===== src/rtl/morse_pkg.sv =====
// morse_pkg: shared state, error-code and sizing definitions for the Morse character sequencer
package morse_pkg;
    typedef enum logic [1:0] {IDLE, COLLECT, DISCARD} seq_state_t;
    localparam logic [1:0] ERR_NONE = 2'd0;
    localparam logic [1:0] ERR_OVF  = 2'd1;
    localparam logic [1:0] ERR_TMO  = 2'd2;
    localparam logic [1:0] ERR_COL  = 2'd3;
    localparam int DEF_MAX_SYM = 5;
endpackage


===== src/rtl/morse_gap_timer.sv =====
// morse_gap_timer: counts idle cycles while enabled and flags the cycle the gap reaches TIMEOUT
module morse_gap_timer #(
    parameter int TIMEOUT = 64,
    parameter int TMR_W   = 7
) (
    input  logic clk,
    input  logic rst,
    input  logic clr,
    input  logic en,
    output logic expired
);
    logic [TMR_W-1:0] cnt;
    assign expired = en && !clr && cnt == TMR_W'(TIMEOUT - 1);
    always_ff @(posedge clk) begin
        if (rst)
            cnt <= '0;
        else
            cnt <= (clr || !en) ? '0 : cnt + TMR_W'(1);
    end
endmodule


===== src/rtl/morse_char_sequencer.sv =====
// morse_char_sequencer: packs dot/dash pulses into a Morse character presented on valid/ready
module morse_char_sequencer
    import morse_pkg::*;
#(
    parameter int MAX_SYM = DEF_MAX_SYM,
    parameter int TIMEOUT = 64,
    parameter int TMR_W   = 7
) (
    input  logic               clk,
    input  logic               rst,
    input  logic               dot_is,
    input  logic               dash_is,
    input  logic               space_is,
    input  logic               char_ready,
    output logic               char_valid,
    output logic [MAX_SYM-1:0] char_pattern,
    output logic [2:0]         char_len,
    output logic               busy,
    output logic               err,
    output logic [1:0]         err_code,
    output logic               overrun
);
    seq_state_t         state;
    logic [MAX_SYM-1:0] sr;
    logic [2:0]         len;
    logic               sym, col, expired, complete;
    assign sym      = dot_is | dash_is;
    assign col      = (dot_is & dash_is) | (space_is & sym);
    assign busy     = state == COLLECT;
    assign complete = busy && space_is && !col;
    morse_gap_timer #(.TIMEOUT(TIMEOUT), .TMR_W(TMR_W)) u_timer (
        .clk     (clk),
        .rst     (rst),
        .clr     (sym | space_is),
        .en      (busy),
        .expired (expired)
    );
    always_ff @(posedge clk) begin
        if (rst) begin
            state        <= IDLE;
            sr           <= '0;
            len          <= '0;
            err          <= 1'b0;
            err_code     <= ERR_NONE;
            char_valid   <= 1'b0;
            char_pattern <= '0;
            char_len     <= '0;
            overrun      <= 1'b0;
        end else begin
            err      <= 1'b0;
            err_code <= ERR_NONE;
            if (col) begin
                err      <= 1'b1;
                err_code <= ERR_COL;
                sr       <= '0;
                len      <= '0;
                state    <= DISCARD;
            end else begin
                case (state)
                    IDLE: if (sym) begin
                        sr    <= MAX_SYM'(dash_is);
                        len   <= 3'd1;
                        state <= COLLECT;
                    end
                    COLLECT: if (sym && len == 3'(MAX_SYM)) begin
                        err      <= 1'b1;
                        err_code <= ERR_OVF;
                        sr       <= '0;
                        len      <= '0;
                        state    <= DISCARD;
                    end else if (sym) begin
                        sr[len] <= dash_is;
                        len     <= len + 3'd1;
                    end else if (space_is || expired) begin
                        err      <= expired;
                        err_code <= expired ? ERR_TMO : ERR_NONE;
                        sr       <= '0;
                        len      <= '0;
                        state    <= IDLE;
                    end
                    DISCARD: if (space_is) state <= IDLE;
                    default: state <= IDLE;
                endcase
            end
            if (complete && (!char_valid || char_ready)) begin
                char_valid   <= 1'b1;
                char_pattern <= sr;
                char_len     <= len;
            end else if (complete) begin
                overrun <= 1'b1;
            end else if (char_valid && char_ready) begin
                char_valid <= 1'b0;
            end
        end
    end
endmodule

===== config.mk =====
export PLATFORM = asap7
export DESIGN_NAME = morse_char_sequencer
export DESIGN_NICKNAME = d
export VERILOG_FILES = /design/src/rtl/morse_pkg.sv /design/src/rtl/morse_gap_timer.sv /design/src/rtl/morse_char_sequencer.sv
export SDC_FILE = /design/constraint.sdc
export NUM_CORES = 1
export LEC_CHECK = 0
export BUFFER_PORTS_ARGS = -buffer_cell BUFx4_ASAP7_75t_R
export CAP_MARGIN = 30
export CORE_UTILIZATION = 50
export CORNER = BC
export CTS_BUF_LIST = BUFx4_ASAP7_75t_R
export DETAILED_ROUTE_END_ITERATION = 10
export GPL_ROUTABILITY_DRIVEN = 0
export PLACE_DENSITY = 0.72
export SKIP_LAST_GASP = 1
export SLEW_MARGIN = 20
export SYNTH_ARGS = -nofsm -noshare
export SYNTH_HDL_FRONTEND = slang
export SYNTH_HIERARCHICAL = 1
export SYNTH_MINIMUM_KEEP_SIZE = 0
export SYNTH_SLANG_ARGS = --single-unit
export TNS_END_PERCENT = 5

===== constraint.sdc =====
# times in ps, capacitances in fF
create_clock -name clk -period 258 [get_ports clk]
set_input_delay 25.8 -clock clk [delete_from_list [all_inputs] [get_ports clk]]
set_output_delay 25.8 -clock clk [all_outputs]
set_load 3 [all_outputs]

==> results of run 1 <==
==> synth_stat cells (2+ instances only) <==
| cell | count | area [µm²] |
|---|---|---|
| BUFx3 | 3 | 0.2624 |
| AND2x2 | 7 | 0.6124 |
| AO21x1 | 4 | 0.3499 |
| DFFHQNx1 | 30 | 8.748 |
| OR3x1 | 8 | 0.6998 |
| AND5x1 | 3 | 0.3499 |
| INVx1 | 23 | 1.006 |
| OA21x2 | 15 | 1.531 |
| OAI21x1 | 4 | 0.4666 |
| AND4x1 | 2 | 0.2041 |
| BUFx6f | 2 | 0.2916 |
| BUFx2 | 4 | 0.2916 |
| AOI21x1 | 5 | 0.5832 |
| OA211x2 | 12 | 1.400 |
| NOR2x1 | 10 | 0.8748 |
| NAND2x1 | 10 | 0.8748 |
| AND3x1 | 16 | 1.400 |
==> critical path, stage by stage, from the launching register on <==
cell and delay, ps:
DFFHQNx1 49, OR5x2 50, INVx2 8, AND5x2 30, NOR2x1 13, OAI21x1 13, OA211x2 23, AND3x1 18
OA21x2 15
==> area by class of cell <==
cell class | count | area share (%)
multi-input combinational | 109 | 44.16
sequential | 30 | 34.54
timing repair buffer | 22 | 8.693
tap | 48 | 5.527
inverter | 24 | 4.203
clock buffer | 6 | 2.418
clock inverter | 2 | 0.4606
==> worst max-delay path by stage <==
stage,from,endpoint,slack (ps),depth (start not counted)
after floorplan,u_timer/cnt[0],sr[0],33,8
after global placement,u_timer/cnt[1],sr[0],31,8
after detailed placement,u_timer/cnt[1],sr[0],27,8
after CTS,u_timer/cnt[1],sr[0],32,8
after global routing,u_timer/cnt[1],sr[0],26,8
final,u_timer/cnt[1],sr[0],30,8
==> state kept, by name, indices dropped and copies added, names as in the netlist <==
signal,count
char_len,3
char_pattern,5
char_valid,1
err,1
err_code,2
len,3
overrun,1
sr,5
state,2
u_timer/cnt,7
==> routing by layer <==
metal / vias to the layer above / part of all wire (%) / track usage [%]
M6: 0 / 0 / 0
M2: 783 / 40 / 13.00
M4: 10 / 8.6 / 2.962
M7: - / 0 / 0
M5: 0 / 1.7 / 1.839
M1: 625 / - / -
M3: 52 / 49 / 11.39
==> kinds of logic after synthesis <==
family | after synthesis | share of synthesized area [%]
AOI/OAI and AO/OA | 40 | 19.83
xor gates and xnor gates | 2 | 1.469
adders and majority gates | 1 | 0.6008
buffers and inverters | 33 | 8.745
DFF | 30 | 40.05
and+or+nand+nor | 66 | 29.31
==> stage by stage <==
stage          total power [mW]  setup slack [ps]  std cells  utilization [%]  hold WS, ps
6_report                 0.3466             30.46        241            59.81        10.41
5_1_grt                  0.3550             26.47        241            59.81        9.919
4_1_cts                  0.3487             32.07        241            59.81        10.17
3_5_place_dp             0.2336             27.48        233            58.09        44.96
3_3_place_gp             0.2332             31.30        233            58.09        45.49
2_1_floorplan            0.2238             33.21        172                -        33.28
==> report_power, final <==
group          switching [mW]  internal (mW)  leakage (nW)  total [mW]
sequential            0.00261          0.179          4.92       0.182
clock                  0.0612         0.0579         0.522       0.119
combinational          0.0240         0.0215          10.9      0.0455
total                  0.0878          0.259          16.4       0.347
==> impl_results.html, run 1 <==
<table>
<tr><th>Metric</th><th>Value</th></tr>
<tr><th colspan="2">Die</th></tr>
<tr><td>I/O Pins</td><td>20</td></tr>
<tr><td>Standard-cell rows</td><td>24</td></tr>
<tr><td>Effective utilization at floorplan</td><td>just over 50%</td></tr>
<tr><td>X dimension of the die</td><td>approximately 8.6 µm</td></tr>
<tr><td>Area of the core</td><td>around 42 µm²</td></tr>
<tr><td>Die area</td><td>roughly 74 µm²</td></tr>
<tr><td>Die Y</td><td>approximately 8.6 µm</td></tr>
<tr><th colspan="2">Routing</th></tr>
<tr><td>Total length of routed M4 wires</td><td>around 30 µm</td></tr>
<tr><td>Number of vias per cell after detailed routing</td><td>a little over 6</td></tr>
<tr><td>Detailed-route wire length</td><td>about 350 µm</td></tr>
<tr><td>Residual antenna-violating net count after detailed routing</td><td>0</td></tr>
<tr><td>Number of DRC violations after detailed-routing iteration 0</td><td>21</td></tr>
<tr><td>Average wire per cell in the routed design</td><td>approximately 1.4 µm</td></tr>
<tr><td>M3 WL post-DR</td><td>approximately 170 µm</td></tr>
<tr><td>Post-route DRC</td><td>0</td></tr>
<tr><td>DRT M2 WL</td><td>roughly 140 µm</td></tr>
<tr><td>Vias</td><td>1470</td></tr>
<tr><td>Number of iterations in the first detailed-routing pass</td><td>3</td></tr>
<tr><th colspan="2">Yosys</th></tr>
<tr><td>Post-synth net total</td><td>~180</td></tr>
<tr><td>Sequential-to-total area share from yosys stat</td><td>between 40% and 50%</td></tr>
<tr><td>Ys Warns</td><td>33</td></tr>
<tr><td>Count of state elements after synthesis</td><td>30</td></tr>
<tr><td>Share of synthesized flip-flops with an asynchronous set or reset</td><td>0%</td></tr>
<tr><td>Synth unique cells</td><td>31</td></tr>
<tr><td>Top FF cell, synth</td><td>DFFHQNx1</td></tr>
<tr><td>Post-synth design cell area</td><td>about 22 µm²</td></tr>
<tr><td>Count of mapped cells out of synthesis</td><td>approximately 170</td></tr>
<tr><td>Average cell area after synthesis</td><td>roughly 0.13 µm²</td></tr>
<tr><th colspan="2">Critical path</th></tr>
<tr><td>Arrival time at the worst endpoint</td><td>approximately 260 ps</td></tr>
<tr><td>Reg2reg path depth</td><td>8</td></tr>
<tr><td>Startpoint of the worst register-to-register path</td><td>u_timer/cnt[1]</td></tr>
<tr><td>Class of the most critical setup path</td><td>flop to flop</td></tr>
<tr><td>Worst Setup End Kind</td><td>flop</td></tr>
<tr><td>Critical Path Start Type</td><td>flop</td></tr>
<tr><td>Reg2reg end</td><td>sr[0]</td></tr>
<tr><td>CP Data Required Time</td><td>291 ps</td></tr>
<tr><td>Largest fanout on the critical path</td><td>5</td></tr>
<tr><td>Worst R2R Setup Slack</td><td>roughly 30 ps</td></tr>
<tr><th colspan="2">Final layout</th></tr>
<tr><td>Fraction of layout cells with a size suffix above 1</td><td>approximately 40%</td></tr>
<tr><td>Register area</td><td>between 8 and 9 µm²</td></tr>
<tr><td>Number of fill cells</td><td>~240</td></tr>
<tr><td>Area of the multi-input gates</td><td>11.18 µm²</td></tr>
<tr><td>Total non-filler cell area in the finished layout</td><td>about 25 µm²</td></tr>
<tr><td>Highest-count cells in the layout ignoring fill and taps</td><td>DFFHQNx1 (30), BUFx4 (25), INVx1 (23)</td></tr>
<tr><td>Number of antenna diodes</td><td>0</td></tr>
<tr><td>Most frequent standard cell in the layout excluding fill and tap cells</td><td>DFFHQNx1</td></tr>
<tr><td>Net total in the final layout</td><td>198</td></tr>
<tr><td>Area Overhead vs Synth</td><td>15.95%</td></tr>
<tr><th colspan="2">STA</th></tr>
<tr><td>Setup repair after global routing missed its margin</td><td>false</td></tr>
<tr><td>Sum of negative setup slack</td><td>0 ps</td></tr>
<tr><td>Final worst path period need</td><td>227.5 ps</td></tr>
<tr><td>Transition time at the pin with the least slew margin</td><td>between 60 and 70 ps</td></tr>
<tr><td>Pins Over Slew Limit</td><td>0</td></tr>
<tr><td>Worst rel slew slack</td><td>about 79%</td></tr>
<tr><td>Final critical-path share of the clock period</td><td>between 80% and 90%</td></tr>
<tr><td>Fmax</td><td>about 4400 MHz</td></tr>
<tr><td>Final number of setup-violating endpoints</td><td>0</td></tr>
<tr><td>Worst clock skew on the final layout</td><td>roughly 2.2 ps</td></tr>
<tr><td>Final Hold Viols</td><td>0</td></tr>
<tr><th colspan="2">CTS</th></tr>
<tr><td># clock sinks</td><td>30</td></tr>
<tr><td>Max clock buf depth</td><td>2</td></tr>
<tr><td>Setup Fix Bufs, Post-CTS</td><td>0</td></tr>
<tr><td>Cell at the root of the clock tree</td><td>BUFx4</td></tr>
<tr><td>Number of buffers added by the clock tree synthesis step</td><td>5</td></tr>
<tr><td>PostCTS Resize Cnt</td><td>0</td></tr>
<tr><td>Total of hold buffers inserted after clock tree synthesis</td><td>0</td></tr>
<tr><td>CTS H-Tree Depth</td><td>2</td></tr>
<tr><td>Clock tree from TritonCTS</td><td>built</td></tr>
<tr><td>CTS clock-pin slew for the worst setup and hold paths</td><td>around 15 ps</td></tr>
<tr><td>Worst-Skew Late Latency</td><td>about 40 ps</td></tr>
<tr><th colspan="2">Hold path</th></tr>
<tr><td>Min-Delay Endpoint</td><td>state[1]</td></tr>
<tr><td>Hold Crit Class</td><td>primary input to flop</td></tr>
<tr><td>Launch instance of the worst min-delay path</td><td>rst</td></tr>
<tr><td>Worst hold path cell count</td><td>3</td></tr>
<tr><th colspan="2">Global routing</th></tr>
<tr><td>Pin count of the biggest net entering global routing</td><td>14</td></tr>
<tr><td>Via count of the first global-routing pass</td><td>about 1400</td></tr>
<tr><td>Gr usage total</td><td>5.986%</td></tr>
<tr><td>First-pass GRT wire length</td><td>between 500 and 600 µm</td></tr>
<tr><td>Sum of overflow across all layers after global routing</td><td>0</td></tr>
<tr><th colspan="2">Pwr</th></tr>
<tr><td>PD cells</td><td>between 10000 and 15000 nW/µm²</td></tr>
<tr><td>Leakage power of the design</td><td>~16 nW</td></tr>
<tr><td>Highest ir drop seen on vdd</td><td>roughly 0.0026 V</td></tr>
<tr><th colspan="2">Status</th></tr>
<tr><td>Status</td><td>complete, no violations</td></tr>
<tr><th colspan="2">Placement</th></tr>
<tr><td>Instance area at placement</td><td>24.60 µm²</td></tr>
<tr><td>Number of port buffers</td><td>19</td></tr>
<tr><td>Post-DP HPWL</td><td>between 200 and 300 µm</td></tr>
<tr><th colspan="2">Run</th></tr>
<tr><td>Total of max-cap violations</td><td>0</td></tr>
</table>
(Power assumes the default switching activity.)
==> inputs of run 2 (changes only) <==
CTS_BUF_LIST = BUFx4_ASAP7_75t_R BUFx8_ASAP7_75t_R   (was BUFx4_ASAP7_75t_R)
==> impl_results.html, run 2 (same netlist as run 1, synthesis figures left out) <==
<table>
<tr><th>Metric</th><th>Value</th></tr>
<tr><th colspan="2">Status</th></tr>
<tr><td>Status</td><td>complete, no violations</td></tr>
<tr><th colspan="2">Die</th></tr>
<tr><td>Die Y</td><td>8.609 µm (unchanged)</td></tr>
<tr><td>I/O Pins</td><td>20 (unchanged)</td></tr>
<tr><td>Standard-cell rows</td><td>24 (unchanged)</td></tr>
<tr><td>Area of the core</td><td>42.34 µm² (unchanged)</td></tr>
<tr><td>X dimension of the die</td><td>8.609 µm (unchanged)</td></tr>
<tr><td>Die area</td><td>74.11 µm² (unchanged)</td></tr>
<tr><td>Effective utilization at floorplan</td><td>51.58% (unchanged)</td></tr>
<tr><th colspan="2">Final layout</th></tr>
<tr><td>Highest-count cells in the layout ignoring fill and taps</td><td>DFFHQNx1 (30), BUFx4 (25), INVx1 (23)</td></tr>
<tr><td>Number of antenna diodes</td><td>0 (unchanged)</td></tr>
<tr><td>Largest registers</td><td>u_timer/cnt: 7 flops, char_pattern: 5 flops, sr: 5 flops</td></tr>
<tr><td>Flip-flop count of the largest register after layout</td><td>7 (unchanged)</td></tr>
<tr><td>Area Overhead vs Synth</td><td>16.49%</td></tr>
<tr><td>Final core utilization</td><td>60.09% (+0.28 points)</td></tr>
<tr><td>Fraction of layout cells with a size suffix above 1</td><td>39.90% (unchanged)</td></tr>
<tr><td>Register ranked first by flip-flop count</td><td>u_timer/cnt</td></tr>
<tr><td>Net total in the final layout</td><td>198 (unchanged)</td></tr>
<tr><td>Total non-filler cell area in the finished layout</td><td>25.44 µm² (+0.46%)</td></tr>
<tr><td>Most frequent standard cell in the layout excluding fill and tap cells</td><td>DFFHQNx1</td></tr>
<tr><th colspan="2">CTS</th></tr>
<tr><td>PostCTS Resize Cnt</td><td>0 (unchanged)</td></tr>
<tr><td>Total of hold buffers inserted after clock tree synthesis</td><td>0 (unchanged)</td></tr>
<tr><td>Clock tree from TritonCTS</td><td>built</td></tr>
<tr><td>Cell at the root of the clock tree</td><td>BUFx4</td></tr>
<tr><td>CTS H-Tree Depth</td><td>2 (unchanged)</td></tr>
<tr><td>Setup Fix Bufs, Post-CTS</td><td>0 (unchanged)</td></tr>
<tr><td>Worst-Skew Late Latency</td><td>40 ps (about the same)</td></tr>
<tr><td>Number of buffers added by the clock tree synthesis step</td><td>5 (unchanged)</td></tr>
<tr><td>CTS clock-pin slew for the worst setup and hold paths</td><td>14 ps (about the same)</td></tr>
<tr><td># clock sinks</td><td>30 (unchanged)</td></tr>
<tr><td>Max clock buf depth</td><td>2 (unchanged)</td></tr>
<tr><th colspan="2">Pwr</th></tr>
<tr><td>Share of total power in combinational logic</td><td>12.6% (-0.5 points)</td></tr>
<tr><td>Leakage power of the design</td><td>16.49 nW (+0.73%)</td></tr>
<tr><td>Sw Share</td><td>24.06% (-1.3 points)</td></tr>
<tr><td>Fraction of power consumed by the clock network</td><td>37.1% (+2.7 points)</td></tr>
<tr><td>Flop pwr share</td><td>50.3% (-2.2 points)</td></tr>
<tr><td>PD cells</td><td>14230 nW/µm² (+3.9%)</td></tr>
<tr><td>Cell Int Power</td><td>0.2749 mW (+6.2%)</td></tr>
<tr><td>Highest ir drop seen on vdd</td><td>0.002625 V (-0.22%)</td></tr>
<tr><td>Switching power of the nets</td><td>0.08711 mW (-0.81%)</td></tr>
<tr><th colspan="2">Routing</th></tr>
<tr><td>Number of iterations in the first detailed-routing pass</td><td>2 (-1)</td></tr>
<tr><td>Residual antenna-violating net count after detailed routing</td><td>0 (unchanged)</td></tr>
<tr><td>Detailed-route wire length</td><td>353 µm (+1.1%)</td></tr>
<tr><td>M3 WL post-DR</td><td>172 µm (+1.2%)</td></tr>
<tr><td>Total length of routed M4 wires</td><td>30 µm (unchanged)</td></tr>
<tr><td>Average wire per cell in the routed design</td><td>1.465 µm (+1.1%)</td></tr>
<tr><td>DRT M2 WL</td><td>143 µm (+1.4%)</td></tr>
<tr><td>Post-route DRC</td><td>0 (unchanged)</td></tr>
<tr><td>Number of vias per cell after detailed routing</td><td>6.315 (+3.5%)</td></tr>
<tr><td>Number of DRC violations after detailed-routing iteration 0</td><td>7 (-67%)</td></tr>
<tr><td>Vias</td><td>1522 (+3.5%)</td></tr>
<tr><th colspan="2">Placement</th></tr>
<tr><td>Number of port buffers</td><td>19 (unchanged)</td></tr>
<tr><td>Post-DP HPWL</td><td>265.8 µm (unchanged)</td></tr>
<tr><td>Instance area at placement</td><td>24.60 µm² (unchanged)</td></tr>
<tr><th colspan="2">Critical path</th></tr>
<tr><td>Startpoint of the worst register-to-register path</td><td>u_timer/cnt[1]</td></tr>
<tr><td>Class of the most critical setup path</td><td>flop to flop</td></tr>
<tr><td>Critical Path Start Type</td><td>flop</td></tr>
<tr><td>Worst Setup End Kind</td><td>flop</td></tr>
<tr><td>Origin of the worst setup path</td><td>u_timer/cnt[1]</td></tr>
<tr><td>Max stage delay cell, worst path</td><td>OR5x2</td></tr>
<tr><td>CP Data Required Time</td><td>291 ps (about the same)</td></tr>
<tr><td>Delay contributed by the slowest stage of the critical path</td><td>50 ps (about the same)</td></tr>
<tr><td>CP cell instances</td><td>OR5x2, INVx2, AND5x2, NOR2x1, OAI21x1, OA211x2, AND3x1, OA21x2</td></tr>
<tr><td>Largest fanout on the critical path</td><td>5 (unchanged)</td></tr>
<tr><td>Arrival time at the worst endpoint</td><td>260 ps (about the same)</td></tr>
<tr><th colspan="2">Global routing</th></tr>
<tr><td>Global-route track usage on M4</td><td>2.962% (unchanged)</td></tr>
<tr><td>Pin count of the biggest net entering global routing</td><td>14 (unchanged)</td></tr>
<tr><td>First-pass GRT wire length</td><td>591 µm (+0.68%)</td></tr>
<tr><td>Gr usage total</td><td>6.014% (+0.029 points)</td></tr>
<tr><td>Via count of the first global-routing pass</td><td>1403 (+0.36%)</td></tr>
<tr><td>Busiest metal layer after global routing</td><td>M2</td></tr>
<tr><td>Sum of overflow across all layers after global routing</td><td>0 (unchanged)</td></tr>
<tr><td>M3 layer usage reported by global route</td><td>11.48% (+0.084 points)</td></tr>
<tr><td>Global Route M2 Usage</td><td>13.05% (+0.049 points)</td></tr>
<tr><th colspan="2">STA</th></tr>
<tr><td>Final critical-path share of the clock period</td><td>88.02% (-0.18 points)</td></tr>
<tr><td>Transition time at the pin with the least slew margin</td><td>66.30 ps (-0.1567 ps)</td></tr>
<tr><td>Final number of setup-violating endpoints</td><td>0 (unchanged)</td></tr>
<tr><td>Hold slack</td><td>10.50 ps (+0.09030 ps)</td></tr>
<tr><td>Worst clock skew on the final layout</td><td>2.076 ps (-0.1059 ps)</td></tr>
<tr><td>Worst rel slew slack</td><td>79.28% (about the same)</td></tr>
<tr><td>Fmax</td><td>4404 MHz (+0.20%)</td></tr>
<tr><td>Sum of negative setup slack</td><td>0 ps (unchanged)</td></tr>
<tr><td>Setup repair after global routing missed its margin</td><td>false</td></tr>
<tr><td>Final Hold Viols</td><td>0 (unchanged)</td></tr>
<tr><td>Pins Over Slew Limit</td><td>0 (unchanged)</td></tr>
<tr><td>Final worst path period need</td><td>227.1 ps (-0.4635 ps)</td></tr>
<tr><th colspan="2">Hold path</th></tr>
<tr><td>Launch instance of the worst min-delay path</td><td>rst</td></tr>
<tr><td>Hold Crit Class</td><td>primary input to flop</td></tr>
<tr><th colspan="2">Run</th></tr>
<tr><td>Total of max-cap violations</td><td>0 (unchanged)</td></tr>
</table>
run 2: cell count changes in the layout (fill, tap and decap cells not counted), sizes merged:
| cell | change |
|---|---|
| BUF | +1 |
| INV | -1 |
run 2: final cells by class:
cell class | count | area (µm²)
multi-input combinational | 109 | 11.18
clock buffer | 7 | 0.7873
tap | 48 | 1.400
fill | 235 | 16.90
inverter | 24 | 1.064
sequential | 30 | 8.748
clock inverter | 1 | 0.05832
timing repair buffer | 22 | 2.202
run 2: power groups by stage:
stage / clock network [mW] / registers [mW] / logic, mW
floorplan: 0 / 0.187 / 0.0372
global placement: 0 / 0.188 / 0.0453
detailed placement: 0 / 0.188 / 0.0455
CTS: 0.136 / 0.182 / 0.0457
global route: 0.141 / 0.182 / 0.0475
finish: 0.134 / 0.182 / 0.0455
run 2: path summary, 6_finish.rpt:
check                    to  slack, ps  depth (start not counted)
min                state[1]         11                          3
max reg2reg           sr[0]         31                          8
max                   sr[0]         31                          8
min reg2reg  u_timer/cnt[4]         46                          2
run 2: worst max-delay path, delay by kind of cell (launching register included):
| kind | cells | cell delay [ps] |
|---|---|---|
| compound gates | 3 | 51 |
| flops | 1 | 49 |
| simple gates | 4 | 111 |
| buf+inv | 1 | 8 |
run 2: per-layer routing:
| layer | vias to the layer above | part of all wire, % |
|---|---|---|
| M5 | 0 | 1.7 |
| M2 | 823 | 41 |
| M7 | - | 0 |
| M1 | 625 | - |
| M4 | 11 | 8.5 |
| M6 | 0 | 0 |
| M3 | 63 | 49 |
run 2: metrics by stage:
| stage | instances | setup slack [ps] | total power [mW] |
|---|---|---|---|
| after floorplan | 172 | 33.21 | 0.2238 |
| after global placement | 233 | 31.30 | 0.2332 |
| after detailed placement | 233 | 27.48 | 0.2336 |
| after CTS | 241 | 32.07 | 0.3640 |
| after global routing | 241 | 26.47 | 0.3702 |
| final | 241 | 30.92 | 0.3620 |
==> inputs of run 3 (changes only) <==
ABC_AREA = 1   (was not set)
PLACE_DENSITY = 0.71   (was 0.72)
==> impl_results.html, run 3 <==
<table>
<tr><th>Metric</th><th>Value</th></tr>
<tr><th colspan="2">Final layout</th></tr>
<tr><td>Flip-flop count of the largest register after layout</td><td>7 (unchanged)</td></tr>
<tr><td>Number of fill cells</td><td>275 (+17%)</td></tr>
<tr><td>Number of antenna diodes</td><td>0 (unchanged)</td></tr>
<tr><td>Most frequent standard cell in the layout excluding fill and tap cells</td><td>INVx1</td></tr>
<tr><td>Fraction of layout cells with a size suffix above 1</td><td>27.03% (-13 points)</td></tr>
<tr><td>Largest registers</td><td>u_timer/cnt: 7 flops, char_pattern: 5 flops, sr: 5 flops</td></tr>
<tr><td>Area Overhead vs Synth</td><td>13.46%</td></tr>
<tr><td>Highest-count cells in the layout ignoring fill and taps</td><td>INVx1 (34), DFFHQNx1 (30), BUFx4 (25)</td></tr>
<tr><td>Net total in the final layout</td><td>227 (+15%)</td></tr>
<tr><td>Register ranked first by flip-flop count</td><td>u_timer/cnt</td></tr>
<tr><th colspan="2">Critical path</th></tr>
<tr><td>Class of the most critical setup path</td><td>flop to flop</td></tr>
<tr><td>Origin of the worst setup path</td><td>u_timer/cnt[0]</td></tr>
<tr><td>Reg2reg path depth</td><td>10 (+2)</td></tr>
<tr><td>Cell type group with the largest total delay on the critical path</td><td>simple AND/OR/NAND/NOR gates</td></tr>
<tr><td>Reg2reg end</td><td>len[0]</td></tr>
<tr><td>Number of buffer and inverter instances along the worst setup path</td><td>1 (unchanged)</td></tr>
<tr><td>Critical Path Start Type</td><td>flop</td></tr>
<tr><td>Worst path depth</td><td>10 (+2)</td></tr>
<tr><td>Worst Setup End Kind</td><td>flop</td></tr>
<tr><td>Worst R2R Setup Slack</td><td>44 ps (+13 ps)</td></tr>
<tr><td>Max stage delay cell, worst path</td><td>DFFHQNx1</td></tr>
<tr><td>CP Data Required Time</td><td>288 ps (-3 ps)</td></tr>
<tr><td>CP cell instances</td><td>NOR2x2, NAND2x2, INVx3, NAND2x2, NOR2x1, NOR2x1, OAI21x1, AOI21x1, OAI21x1, AOI21x1</td></tr>
<tr><td>Largest fanout on the critical path</td><td>7 (+2)</td></tr>
<tr><td>Delay contributed by the slowest stage of the critical path</td><td>48 ps (about the same)</td></tr>
<tr><td>Arrival time at the worst endpoint</td><td>244 ps (-16 ps)</td></tr>
<tr><td>Critical path endpoint</td><td>len[0]</td></tr>
<tr><td>Startpoint of the worst register-to-register path</td><td>u_timer/cnt[0]</td></tr>
<tr><th colspan="2">Yosys</th></tr>
<tr><td>Average cell area after synthesis</td><td>0.1249 µm² (-1.6%)</td></tr>
<tr><td>Post-synth net total</td><td>208 (+17%)</td></tr>
<tr><td>Top FF cell, synth</td><td>DFFHQNx1</td></tr>
<tr><td>Sequential-to-total area share from yosys stat</td><td>34.66% (-5.4 points)</td></tr>
<tr><td>Top-area cell type share of the netlist area</td><td>34.66% (-5.4 points)</td></tr>
<tr><td>Ys Warns</td><td>33 (unchanged)</td></tr>
<tr><td>Leading area contributor after synthesis</td><td>DFFHQNx1</td></tr>
<tr><td>Most common cell in the synthesized netlist</td><td>INVx1</td></tr>
<tr><td>Commonest cells in the netlist</td><td>INVx1 (34), DFFHQNx1 (30), AOI21x1 (24), NOR2x1 (17), AO21x1 (14)</td></tr>
<tr><td>Leading cell types by total area after synthesis</td><td>DFFHQNx1 (35%), AOI21x1 (11%), NAND3x1 (6.4%)</td></tr>
<tr><td>Share of synthesized flip-flops with an asynchronous set or reset</td><td>0% (unchanged)</td></tr>
<tr><td>Count of mapped cells out of synthesis</td><td>202 (+17%)</td></tr>
<tr><td>Post-synth design cell area</td><td>25.24 µm² (+16%)</td></tr>
<tr><td>Synth unique cells</td><td>26 (-16%)</td></tr>
<tr><td>Count of state elements after synthesis</td><td>30 (unchanged)</td></tr>
<tr><th colspan="2">Routing</th></tr>
<tr><td>Detailed-route wire length</td><td>362 µm (+2.5%)</td></tr>
<tr><td>Residual antenna-violating net count after detailed routing</td><td>0 (unchanged)</td></tr>
<tr><td>Number of vias per cell after detailed routing</td><td>5.595 (-11%)</td></tr>
<tr><td>Number of iterations in the first detailed-routing pass</td><td>3 (+1)</td></tr>
<tr><td>Vias</td><td>1533 (+0.72%)</td></tr>
<tr><td>Number of DRC violations after detailed-routing iteration 0</td><td>20 (+13)</td></tr>
<tr><td>Post-route DRC</td><td>0 (unchanged)</td></tr>
<tr><td>Average wire per cell in the routed design</td><td>1.321 µm (-9.8%)</td></tr>
<tr><th colspan="2">Die</th></tr>
<tr><td>Die area</td><td>82.88 µm² (+12%)</td></tr>
<tr><td>I/O Pins</td><td>20 (unchanged)</td></tr>
<tr><td>Die Y</td><td>9.104 µm (+5.7%)</td></tr>
<tr><td>Effective utilization at floorplan</td><td>50.82% (-0.76 points)</td></tr>
<tr><td>Standard-cell rows</td><td>26 (+8.3%)</td></tr>
<tr><td>Area of the core</td><td>49.66 µm² (+17%)</td></tr>
<tr><td>X dimension of the die</td><td>9.104 µm (+5.7%)</td></tr>
<tr><th colspan="2">CTS</th></tr>
<tr><td># clock sinks</td><td>30 (unchanged)</td></tr>
<tr><td>PostCTS Resize Cnt</td><td>0 (unchanged)</td></tr>
<tr><td>Number of buffers added by the clock tree synthesis step</td><td>5 (unchanged)</td></tr>
<tr><td>Worst-Skew Late Latency</td><td>40 ps (about the same)</td></tr>
<tr><td>Clock tree from TritonCTS</td><td>built</td></tr>
<tr><td>Setup Fix Bufs, Post-CTS</td><td>0 (unchanged)</td></tr>
<tr><td>Cell at the root of the clock tree</td><td>BUFx4</td></tr>
<tr><td>Total of hold buffers inserted after clock tree synthesis</td><td>0 (unchanged)</td></tr>
<tr><td>CTS clock-pin slew for the worst setup and hold paths</td><td>15 ps (about the same)</td></tr>
<tr><td>Max clock buf depth</td><td>2 (unchanged)</td></tr>
<tr><td>CTS H-Tree Depth</td><td>2 (unchanged)</td></tr>
<tr><th colspan="2">Run</th></tr>
<tr><td>Total of max-cap violations</td><td>0 (unchanged)</td></tr>
<tr><th colspan="2">Pwr</th></tr>
<tr><td>Highest ir drop seen on vdd</td><td>0.002726 V (+3.8%)</td></tr>
<tr><td>Power, Total</td><td>0.3685 mW (+1.8%)</td></tr>
<tr><td>Leakage power of the design</td><td>16.93 nW (+2.6%)</td></tr>
<tr><td>PD cells</td><td>12870 nW/µm² (-9.6%)</td></tr>
<tr><th colspan="2">Placement</th></tr>
<tr><td>Number of port buffers</td><td>19 (unchanged)</td></tr>
<tr><td>Post-DP HPWL</td><td>289.6 µm (+9.0%)</td></tr>
<tr><th colspan="2">Global routing</th></tr>
<tr><td>Gr usage total</td><td>6.185% (+0.17 points)</td></tr>
<tr><td>Via count of the first global-routing pass</td><td>1459 (+4.0%)</td></tr>
<tr><td>Sum of overflow across all layers after global routing</td><td>0 (unchanged)</td></tr>
<tr><td>Pin count of the biggest net entering global routing</td><td>19 (+5)</td></tr>
<tr><td>First-pass GRT wire length</td><td>634 µm (+7.3%)</td></tr>
<tr><th colspan="2">Status</th></tr>
<tr><td>Status</td><td>complete, no violations</td></tr>
<tr><th colspan="2">STA</th></tr>
<tr><td>Setup repair after global routing missed its margin</td><td>false</td></tr>
<tr><td>Pins Over Slew Limit</td><td>0 (unchanged)</td></tr>
<tr><td>Sum of negative setup slack</td><td>0 ps (unchanged)</td></tr>
<tr><td>Final Hold Viols</td><td>0 (unchanged)</td></tr>
<tr><td>Fmax</td><td>4676 MHz (+6.2%)</td></tr>
<tr><td>Final critical-path share of the clock period</td><td>82.88% (-5.1 points)</td></tr>
<tr><td>Worst rel slew slack</td><td>64.86% (-14 points)</td></tr>
<tr><td>Final number of setup-violating endpoints</td><td>0 (unchanged)</td></tr>
<tr><td>Final worst path period need</td><td>213.8 ps (-13.24 ps)</td></tr>
<tr><td>Transition time at the pin with the least slew margin</td><td>112.4 ps (+46.14 ps)</td></tr>
<tr><td>Worst clock skew on the final layout</td><td>2.010 ps (-0.06576 ps)</td></tr>
<tr><td>Hold slack</td><td>4.458 ps (-6.046 ps)</td></tr>
<tr><th colspan="2">Hold path</th></tr>
<tr><td>Hold Crit Class</td><td>primary input to flop</td></tr>
</table>
==> run 3: changes by cell type after synthesis, sizes merged, moves of 9 or more <==
cell / before / now
OA211: 12 / 0
AOI21: 5 / 24
AO21: 4 / 14
INV: 24 / 43
NOR2: 11 / 20
AND3: 16 / 6
NAND3: 0 / 11
OR3: 9 / 0
==> run 3: routing by layer <==
metal | wire [µm] | track usage, % | part of all wire, % | vias to the layer above
M5 | 6 | 1.665 | 1.7 | 0
M4 | 39 | 3.443 | 11 | 9
M7 | 0 | 0 | 0 | -
M3 | 161 | 10.56 | 44 | 61
M2 | 155 | 14.74 | 43 | 783
M1 | - | - | - | 680
M6 | 0 | 0 | 0 | 0
==> run 3: cell type report <==
cell class              count  area [µm²]  share of cell area, %
multi-input cells         122       13.47                  47.05
flip-flops and latches     30       8.748                  30.55
inverters                  43       2.114                  7.383
repair buffers             19       1.939                  6.772
well taps                  52       1.516                  5.295
clock buffers               7      0.7873                  2.749
clock inverters             1     0.05832                 0.2037
==> run 3: logic make-up (layout without fill, tap and decap cells) <==
family          after synthesis  in the layout  share of synthesized area (%)
xor+xnor                      1              1                         0.6932
simple gates                 64             64                          28.37
flops                        30             30                          34.66
compound gates               57             57                          24.32
buf+inv                      50             70                          11.96
==> run 3: worst min path at each step <==
stage | cells past startpoint | to | from
global route | 2 | state[1] | rst
CTS | 2 | state[1] | rst
global placement | 1 | u_timer/cnt[3] | u_timer/cnt[3]
finish | 2 | state[1] | rst
floorplan | 2 | char_valid | rst
detailed placement | 1 | u_timer/cnt[3] | u_timer/cnt[3]
==> run 3: report_power, final <==
part	switching (mW)	leakage [nW]	internal, mW	total, mW
clock network	0.0617	0.641	0.0739	0.136
logic	0.0331	11.4	0.0172	0.0503
registers	0.00360	4.92	0.179	0.182
total	0.0984	16.9	0.270	0.368
==> run 3: metrics by stage <==
step                area, µm²  worst slack [ps]  util [%]  cells
finish                  28.64             44.16     57.66    274
floorplan               25.24             56.22         -    202
global placement        27.79             46.40     55.96    266
global route            28.64             34.66     57.66    274
CTS                     28.64             44.21     57.66    274
detailed placement      27.79             45.48     55.96    266
